[config.mk]
export PLATFORM = ihp-sg13g2
export DESIGN_NAME = par_uart_tx
export DESIGN_NICKNAME = d
export VERILOG_FILES = /design/src/rtl/par_uart_tx.sv
export SDC_FILE = /design/constraint.sdc
export NUM_CORES = 1
export LEC_CHECK = 0
export BUFFER_PORTS_ARGS = -buffer_cell sg13g2_buf_2
export CAP_MARGIN = 20
export CORE_ASPECT_RATIO = 1.4
export CORE_MARGIN = 20
export CORE_UTILIZATION = 45
export CTS_CLUSTER_SIZE = 6
export DETAILED_ROUTE_END_ITERATION = 12
export GPL_ROUTABILITY_DRIVEN = 0
export SYNTH_ARGS = -nofsm -noshare
export SYNTH_HDL_FRONTEND = slang
export SYNTH_SLANG_ARGS = --single-unit
[constraint.sdc]
create_clock -name clk -period 4.2 [get_ports clk]
set_clock_uncertainty 0.2 [all_clocks]
set_input_delay 0.21 -clock clk [delete_from_list [all_inputs] [get_ports clk]]
set_output_delay 0.21 -clock clk [all_outputs]
set_load 0.01 [all_outputs]
[src/rtl/par_uart_tx.sv]
// Debug console transmitter: strobe rising edges queue the parallel port byte
// into a small FIFO, and queued bytes leave on uart_tx as 8N1 frames, LSB first.
module par_uart_tx #(
    parameter int CLKS_PER_BIT = 16,
    parameter int FIFO_DEPTH   = 4
) (
    input  logic                          clk,
    input  logic                          rst,
    input  logic [7:0]                    par_output_port,
    input  logic                          par_output_signal,
    input  logic                          overflow_clr,
    output logic                          uart_tx,
    output logic                          busy,
    output logic [$clog2(FIFO_DEPTH):0]   fifo_count,
    output logic                          overflow
);

    localparam int PW = $clog2(FIFO_DEPTH);
    localparam int CW = PW + 1;
    localparam logic [15:0]   LAST_CNT = 16'(CLKS_PER_BIT - 1);
    localparam logic [CW-1:0] DEPTH_C  = CW'(FIFO_DEPTH);
    localparam logic [PW-1:0] PTR_ONE  = PW'(1);
    localparam logic [CW-1:0] CNT_ONE  = CW'(1);

    typedef enum logic [1:0] {IDLE, START, DATA, STOP} state_t;

    state_t        r_state, w_nState;
    logic [15:0]   r_bitCnt, w_nBitCnt;
    logic [2:0]    r_bitIdx, w_nBitIdx;
    logic [7:0]    r_shift, w_nShift;
    logic          r_tx, w_nTx;

    logic [7:0]    r_mem [FIFO_DEPTH];
    logic [PW-1:0] r_wrPtr, r_rdPtr;
    logic [CW-1:0] r_count;
    logic          r_overflow;
    logic          r_sigQ;

    logic          w_push, w_pop, w_full, w_accept, w_ovfSet, w_notEmpty;

    assign w_push     = par_output_signal & ~r_sigQ;
    assign w_full     = (r_count == DEPTH_C);
    assign w_notEmpty = (r_count != '0);
    // A full FIFO still takes a byte when the same edge pops one.
    assign w_accept   = w_push & (~w_full | w_pop);
    assign w_ovfSet   = w_push & w_full & ~w_pop;

    assign uart_tx    = r_tx;
    assign fifo_count = r_count;
    assign overflow   = r_overflow;
    assign busy       = (r_state != IDLE) | w_notEmpty;

    always_ff @(posedge clk or posedge rst) begin
        if (rst) begin
            r_state  <= IDLE;
            r_bitCnt <= '0;
            r_bitIdx <= '0;
            r_shift  <= '0;
            r_tx     <= 1'b1;
        end else begin
            r_state  <= w_nState;
            r_bitCnt <= w_nBitCnt;
            r_bitIdx <= w_nBitIdx;
            r_shift  <= w_nShift;
            r_tx     <= w_nTx;
        end
    end

    always_comb begin
        w_nState  = r_state;
        w_nBitCnt = r_bitCnt;
        w_nBitIdx = r_bitIdx;
        w_nShift  = r_shift;
        w_nTx     = r_tx;
        w_pop     = 1'b0;
        case (r_state)
            IDLE: begin
                w_nTx = 1'b1;
                if (w_notEmpty) begin
                    w_pop     = 1'b1;
                    w_nShift  = r_mem[r_rdPtr];
                    w_nTx     = 1'b0;
                    w_nBitCnt = '0;
                    w_nState  = START;
                end
            end
            START: begin
                if (r_bitCnt == LAST_CNT) begin
                    w_nBitCnt = '0;
                    w_nBitIdx = '0;
                    w_nTx     = r_shift[0];
                    w_nState  = DATA;
                end else begin
                    w_nBitCnt = r_bitCnt + 16'd1;
                end
            end
            DATA: begin
                if (r_bitCnt == LAST_CNT) begin
                    w_nBitCnt = '0;
                    if (r_bitIdx == 3'd7) begin
                        w_nTx    = 1'b1;
                        w_nState = STOP;
                    end else begin
                        w_nShift  = r_shift >> 1;
                        w_nTx     = r_shift[1];
                        w_nBitIdx = r_bitIdx + 3'd1;
                    end
                end else begin
                    w_nBitCnt = r_bitCnt + 16'd1;
                end
            end
            STOP: begin
                if (r_bitCnt == LAST_CNT) begin
                    w_nBitCnt = '0;
                    // Chain straight into the next start bit when more bytes wait.
                    if (w_notEmpty) begin
                        w_pop    = 1'b1;
                        w_nShift = r_mem[r_rdPtr];
                        w_nTx    = 1'b0;
                        w_nState = START;
                    end else begin
                        w_nTx    = 1'b1;
                        w_nState = IDLE;
                    end
                end else begin
                    w_nBitCnt = r_bitCnt + 16'd1;
                end
            end
            default: begin
                w_nState = IDLE;
                w_nTx    = 1'b1;
            end
        endcase
    end

    always_ff @(posedge clk or posedge rst) begin
        if (rst) begin
            r_sigQ     <= 1'b1;
            r_wrPtr    <= '0;
            r_rdPtr    <= '0;
            r_count    <= '0;
            r_overflow <= 1'b0;
        end else begin
            r_sigQ <= par_output_signal;
            if (w_accept) r_wrPtr <= r_wrPtr + PTR_ONE;
            if (w_pop)    r_rdPtr <= r_rdPtr + PTR_ONE;
            if (w_accept && !w_pop)
                r_count <= r_count + CNT_ONE;
            else if (!w_accept && w_pop)
                r_count <= r_count - CNT_ONE;
            if (w_ovfSet)
                r_overflow <= 1'b1;
            else if (overflow_clr)
                r_overflow <= 1'b0;
        end
    end

    always_ff @(posedge clk) begin
        if (w_accept) r_mem[r_wrPtr] <= par_output_port;
    end

endmodule

# Word-level counts from Yosys, hierarchy flattened
# Memory sizes are Yosys's and may differ from the RTL's.
# Cells that the tools add are included.
classes:
  mux: 34
  bitwise_logic: 9
  reduce_logical: 16
  n_eq_ne: 12
  addsub: 6
op_table:
  columns: ["cell", "n"]
  rows:
  - ["two-way mux 16 bit", 2]
  - ["two-way mux 8 bit", 4]
  - ["one-hot mux 16 bit (2 select lines)", 1]
  - ["one-hot mux 8 bit (3 select lines)", 1]
  - ["adder 16 x 1 -> 16 bit, second input constant", 1]
  - ["== test 16 x 4 -> 1 bit, second input constant", 1]
  - ["two-way mux 3 bit", 5]
  - ["two-way mux 1 bit", 12]
  - ["inequality test 2 bit, second input constant", 6]
  - ["two-way mux 2 bit", 5]
  - ["one-hot mux 2 bit (4 select lines)", 1]
  - ["AND reduction 4 bit", 2]
  - ["nonzero test 2 bit", 4]
  - ["adder 3 x 1 -> 3 bit, second input constant", 2]
  - ["== test 3 bit, second input constant", 2]
  - ["one-hot mux 3 bit (2 select lines)", 1]
  - ["nonzero test 3 bit", 2]
  - ["AND reduction 5 bit", 1]
  - ["adder 2 x 1 -> 2 bit, second input constant", 2]
  - ["bitwise AND 1 bit", 4]
  - ["== test 2 bit, second input constant", 2]
  - ["one-hot mux 1 bit (4 select lines)", 1]
  - ["NOT 1 bit", 3]
  - ["AND reduction 3 bit", 1]
  - ["other kinds (8)", 11]
totals:
  n_memories: 1
  word_cells: 88
  ff_bits: 39
  ram_bits: 32
mem_list:
  columns: ["name", "words", "width", "rd", "rd_ports_with_merged_regs", "write_ports", "line", "rtl"]
  rows:
  - ["r_mem", 4, 8, 1, 0, 1, "33", "logic [7:0] r_mem [FIFO_DEPTH];"]

# Depth between registers and ports, before layout
# Gate-level depths: netlist of the first run.
logic_depth:
  word_depth: 10
  depth_mapped: 8
  ltp_nobuf: 6

# Worst setup path before layout of the first run
# OpenSTA, ideal clock, no wires.
synth_timing:
  path_type: "register -> register"
  start: "register r_bitCnt[1]"
  end: "memory r_mem[0][0]"
  synth_period_minus_slack_ns: 1.639
  arrival_ns: 1.317
  setup_time_ns: 0.122
  slack_ns: 2.561
  path_stages_with_launch: 7
  n_path_buf: 1
  required_time_ns: 3.878
  cell_sequence: "dfrbpq_1 -> and4_1 -> buf_8 -> and4_2 -> nor3_2 -> nor4_2 -> mux2_1"
synth_between:
  elab_chain_cells: 7
synth_lines:
  columns: ["element", "line", "rtl"]
  rows:
  - ["start: declaration", "28", "logic [15:0] r_bitCnt, w_nBitCnt;"]
  - ["start signal: assignment", "62", "r_bitCnt <= w_nBitCnt;"]
  - ["== test 16 x 4 -> 1 bit", "113", "if (r_bitCnt == LAST_CNT) begin"]
  - ["two-way mux 1 bit", "113", null]
  - ["one-hot mux 1 bit (2 select lines)", "76", "case (r_state)"]
  - ["OR 1 bit", "45", "assign w_accept = w_push & (~w_full | w_pop);"]
  - ["bitwise AND 1 bit", "45", null]
  - ["two-way mux 1 bit", "159", "if (w_accept) r_mem[r_wrPtr] <= par_output_port;"]
  - ["two-way mux 1 bit (implied by the code)", "159", null]
  - ["end: declaration", "33", null]
# No other way between the ends.

# Worst setup path in the final report of the first run
layout_timing:
  start: "register r_state[1]"
  end: "memory r_mem[0][2]"
layout_between:
  elab_chain_cells: 6
  word_cells_on_any_way: 7
  classes_between: "eq/ne: 1; mux: 3; bitwise: 2; reduce/logical: 1"
layout_lines:
  columns: ["element", "line", "rtl"]
  rows:
  - ["start: declaration", "27", "state_t r_state, w_nState;"]
  - ["start signal: assignment", "61", "r_state <= w_nState;"]
  - ["== test 2 bit or zero test 2 bit (tied branches)", "76", null]
  - ["one-hot mux 1 bit (2 select lines) *", "76", null]
  - ["OR 1 bit *", "45", null]
  - ["bitwise AND 1 bit *", "45", null]
  - ["two-way mux 1 bit *", "159", null]
  - ["two-way mux 1 bit (implied by the code) *", "159", null]
# Every way passes the cells marked *; elsewhere a longest branch is shown, timed or not.

==> results of run 1 <==
power groups by stage:
stage               logic (mW)  clock network [mW]  registers [mW]
finish                   0.606               0.480            1.40
global route             0.665               0.520            1.43
CTS                      0.611               0.491            1.40
detailed placement       0.603                   0            1.41
global placement         0.591                   0            1.41
floorplan                0.509                   0            1.37
cells by family after synthesis:
| kind of cell | Yosys count |
|---|---|
| muxes | 57 |
| buffers and inverters | 27 |
| and+or+nand+nor | 93 |
| xor gates and xnor gates | 9 |
| other | 1 |
| DFF | 71 |
| AOI/OAI and AO/OA | 48 |
cell type report:
class	instances	share of cell area
inverters	13	0.00962
flip-flops and latches	71	0.473
repair buffers	44	0.0611
tie cells	32	0.0316
clock inverters	9	0.00666
clock buffers	17	0.0533
multi-input cells	207	0.365
registers in the layout, indices dropped and copies added (netlist names):
signal / cells
r_bitIdx: 3
r_state: 2
r_wrPtr: 2
r_rdPtr: 2
r_shift: 8
r_bitCnt: 16
r_mem: 32
fifo_count: 3
uart_tx: 1
overflow: 1
r_sigQ: 1
Yosys cell counts (11+ instances only):
master and n:
nand2_1 22, buf_1 11, dfrbpq_1 71, inv_1 13, nand3_1 12, nor2_1 13, o21ai_1 24, a21oi_1 15
mux2_1 49
layout by cell type, fill, tap and decap left out, types with 11 or more instances in the layout:
master         synthesis  layout
nand2_1               22      22
buf_1                 11      16
a21oi_1               15      15
dfrbpq_1              71      71
mux2_1                49      49
tiehi                  1      32
dlygate4sd3_1          0      11
buf_2                  2      17
inv_1                 13      22
nand3_1               12      12
nor2_1                13      13
o21ai_1               24      24
buf_8                  1      16
how the worst max path moves through the flow:
stage / endpoint / cells past startpoint
after floorplan: r_mem[0][0] / 6
after global placement: r_mem[2][0] / 6
after detailed placement: r_mem[0][2] / 6
after CTS: r_mem[0][2] / 6
after global routing: r_mem[0][2] / 6
final: r_mem[0][2] / 6
worst reg2reg max path, stage delays in order, from the launching register on:
cell      delay [ns]
dfrbpq_1        0.23
buf_1           0.15
or2_1           0.18
a21oi_1         0.11
o21ai_1         0.23
nor4_2          0.54
mux2_1          0.29
layer usage:
layer	track usage	part of all wire	vias to the layer above
Metal2	0.152	0.58	1066
Metal5	0	0	-
Metal3	0.0782	0.39	54
Metal4	0	0.030	0
Metal1	-	-	1306
through the flow:
step	total power, mW	utilization	area [sq um]	std cells
6_report	2.49	0.539	7360	393
5_1_grt	2.61	0.539	7360	393
4_1_cts	2.51	0.539	7360	393
3_5_place_dp	2.02	0.494	6740	356
3_3_place_gp	2.00	0.494	6740	356
2_1_floorplan	1.88	-	6590	337
what timing repair did:
item	4_1_cts	5_1_grt
resized for setup	0	0
hold buffers	11	0
hold endpoints to repair	39	0
==> impl_metrics.ini, run 1 <==
[floorplan]
die_y_microns = 181
start_util = 0.466
die_x_microns = 141
std_cell_rows = 36
fp.coreArea_sq_um = 13700
n_tap_cell = 0
ios = 18
die-area_sq_um = 25400

[timing]
finalHoldViolations = 0
setup_viol = 0
holdWs_ns = 0.0793
slew_violations = 0
min_period_ns = 2.06
period_share = 0.490
max_freq_ghz = 0.486
tns_ns = 0
drv_fanout = 1
rsz0062_at_grt = false
maxSlewHeadroom = 0.755
tightest_slew_ns = 0.615
fin_ws_ns = 2.14

[synth]
synth_mux_area_frac = 0.188
yosys.area_share.simple = 0.141
ys_types = 33
synth_comb_area_leader = multiplexers
yosys.area.top_type_share = 0.546
synth_ff_type = dfrbpq_1
syn_area_per_cell_sq_um = 20.8
ys_top_cells_by_area = dfrbpq_1, mux2_1, mux4_1
synth_compound_area_frac = 0.0727
synth_area_leader_cell = dfrbpq_1
seq_area_frac_synth = 0.546
synth_xor_area_frac = 0.0205
yosys_warnings = 1
synthesis.instances = 306
syn-cell-area_sq_um = 6360
synth_seq_cells = 71

[min_path]
min_to = r_rdPtr[1]
hold_start = r_rdPtr[1]
hold_depth = 1
hold_class = register to register

[detailed_routing]
wirelength_mm = 9.52
dr.pass1.iters = 4
routed_via_density = 6.17
route.layer.metal2.wl_mm = 5.57
via_count = 2426
ant_nets = 0
detail_route.drc_violations = 0
wl_metal3_mm = 3.67
drtIter0Drc = 118
metal4_length_microns = 284
wire_per_inst_microns = 24.2

[global_route]
grt_max_degree = 17
grt_pass1_vias = 2513
antenna_found_initial = 0
grt_usage = 0.0553
grt_pass1_wl_mm = 15.9
overflow = 0

[power_and_ir_drop]
power.leakage_nw = 434
p_comb_frac = 0.244
p_seq_frac = 0.563
power.share.switching = 0.223
power_switching_uw = 555
p_int_mw = 1.93
powerDensity_nw_per_um2 = 338
peakVddDrop_uv = 1960
clkPwrFrac = 0.193

[setup_path]
critPathMaxStageDelay_ns = 0.54
critPathKind = register to register
crit_buf_inv = 1
arrival_ns = 2.06
cp.required_ns = 4.20
crit_path_cell_trace = buf_1, or2_1, a21oi_1, o21ai_1, nor4_2, mux2_1
crit_start = r_state[1]
rr_startpoint = r_state[1]
worst_r2r_path_depth = 6
r2r_slack_ns = 2.14
worst_path_max_delay_cell = nor4_2
r2r_end = r_mem[0][2]
cp_max_fo = 8
cp-end-kind = register
cp-start-kind = register
crit_family = simple AND/OR/NAND/NOR gates

[cts]
clock_path_buffers = 2
clkTransAtPathRegs_ns = 0.03
cts-buffers-inserted = 17
htree_levels = 4
postCtsSetupRepairBufs = 0
clock_latency_ns = 0.33
cts_tree = built
cts_root_buf = buf_4
cts_sinks = 71

[placed_design]
hpwl_mm = 7.14
pre_cts_slack_ns = 2.14
io_buffers = 17

[cells_and_area]
ff_latch_area_sq_um = 3480
fin_nets = 398
area_growth_pct = 15.6
multiInputGateArea_sq_um = 2690
diodes = 0
drive_gt1_frac = 0.107
fillCellCount = 737

[run_status]
outcome = complete, but fails checks
violations = fanout limit

[run]
max_cap_violations = 0
Power figures use the tool's default switching activity.
==> run 2: changes to the inputs <==
clock period = 2.11 ns   (was 4.2 ns; I/O delays follow)
==> run 2 against run 1 <==
  * The flow still finishes with violations (fanout limit)
  * Wire length up 4.1%
  * Sequential share of layout area fell by 0.20 points
  * Combinational power increased by 100%
  * Register-to-register slack got worse by 2.0 ns
  * Worst hold slack got worse by 0.019 ns
  * Critical endpoint is now r_mem[3][3]
  * Largest power group unchanged
==> impl_metrics.ini, run 2 (same netlist as run 1, synthesis figures left out) <==
[power_and_ir_drop]
p_int_mw = 3.85
power_switching_mw = 1.12
power_mw = 4.96
clkPwrFrac = 0.192
power.share.switching = 0.225
peakVddDrop_uv = 4840
p_seq_frac = 0.561
p_comb_frac = 0.247
powerDensity_nw_per_um2 = 671
power.leakage_nw = 438

[timing]
period_share = 0.928
min_period_ns = 1.96
rsz0062_at_grt = false
tns_ns = 0
drv_fanout = 1
finalHoldViolations = 0
setup_viol = 0
tightest_slew_ns = 0.618
slew_violations = 0
max_freq_ghz = 0.511
maxSlewHeadroom = 0.754

[min_path]
hold_start = par_output_signal
hold_class = input port to register
hold_depth = 3
min_to = r_sigQ

[cells_and_area]
final_cell_mix = dfrbpq_1, mux2_1, tiehi, o21ai_1
final_common_cell = dfrbpq_1
largest_reg_flops = 32
diodes = 0
drive_gt1_frac = 0.108
area_growth_pct = 16.1
top_regs = r_mem: 32 flops, r_bitCnt: 16 flops, r_shift: 8 flops
fin_nets = 402
regMostFlops = r_mem

[placed_design]
io_buffers = 17
hpwl_mm = 7.30

[cts]
clock_path_buffers = 2
ctsResizeCount = 0
clkTransAtPathRegs_ns = 0.03
clock_latency_ns = 0.33
cts_root_buf = buf_4
cts_sinks = 71
htree_levels = 4
cts_tree = built
cts-buffers-inserted = 17

[global_route]
grt_pass1_vias = 2506
grt_max_degree = 17
grt_usage = 0.0557
antenna_found_initial = 0
overflow = 0
grt_pass1_wl_mm = 15.8

[detailed_routing]
ant_nets = 0
metal4_length_microns = 356
dr.pass1.iters = 4
detail_route.drc_violations = 0
wirelength_mm = 9.91
wire_per_inst_microns = 25.0
wl_metal3_mm = 3.84
drtIter0Drc = 150
via_count = 2467
route.layer.metal2.wl_mm = 5.71
routed_via_density = 6.21

[setup_path]
cp_max_fo = 8
cp.required_ns = 2.12
worst_r2r_path_depth = 5
r2r_slack_ns = 0.15
cp-start-kind = register
cp-end-kind = register
arrival_ns = 1.97
rr_startpoint = r_bitCnt[1]
r2r_end = r_mem[3][3]
critPathKind = register to register
crit_start = r_bitCnt[1]

[floorplan]
fp.coreArea_sq_um = 13700
die_x_microns = 141
std_cell_rows = 36
ios = 18
die_y_microns = 181
die-area_sq_um = 25400
start_util = 0.466
n_tap_cell = 0

[run_status]
violations = fanout limit
outcome = complete, but fails checks

[run]
max_cap_violations = 0
==> run 2: area by class of cell <==
type	count	area, sq um
fillers	716	6260
flip-flops and latches	71	3480
multi-input cells	207	2690
repair buffers	48	481
clock buffers	17	392
tie cells	32	232
inverters	13	70.8
clock inverters	9	49.0
==> run 2: timing repair <==
item	CTS	global route
hold buffers	11	0
hold endpoints to repair	40	0
endpoints found under the setup margin	0	0
setup buffers	0	0
==> run 2: power by group through the flow <==
stage	registers, mW	clock network, mW	logic, mW
finish	2.78	0.950	1.23
global route	2.83	1.03	1.34
CTS	2.79	0.973	1.24
detailed placement	2.81	0	1.22
global placement	2.80	0	1.19
floorplan	2.72	0	1.01
==> run 2: per-stage QoR <==
step	hold slack, ns	area [sq um]	std cells	setup slack, ns	util
after floorplan	-0.0437	6590	337	0.471	-
after global placement	0.0311	6770	360	0.144	0.496
after detailed placement	0.0349	6770	360	0.155	0.496
after CTS	0.0498	7390	397	0.124	0.541
after global routing	0.0450	7390	397	0.0211	0.541
final	0.0601	7390	397	0.151	0.541
==> run 2: critical path, stage by stage, from the launching register on <==
cell	delay [ns]
dfrbpq_1	0.24
and4_1	0.26
and4_2	0.23
nor3_2	0.10
nor4_2	0.53
mux2_1	0.27
==> run 2: routing by layer <==
| layer | part of all wire | GRT usage | vias up |
|---|---|---|---|
| Metal2 | 0.58 | 0.156 | 1094 |
| Metal5 | 0 | 0 | - |
| Metal1 | - | - | 1320 |
| Metal3 | 0.39 | 0.0758 | 53 |
| Metal4 | 0.036 | 0 | 0 |
==> run 2: how the worst max path moves through the flow <==
stage	end	slack [ns]	depth (start not counted)
6_report	r_mem[3][3]	0.15	5
3_5_place_dp	r_mem[3][4]	0.16	5
4_1_cts	r_mem[0][7]	0.12	5
3_3_place_gp	r_mem[3][5]	0.14	5
5_1_grt	r_mem[3][3]	0.02	5
2_1_floorplan	r_mem[0][0]	0.47	6
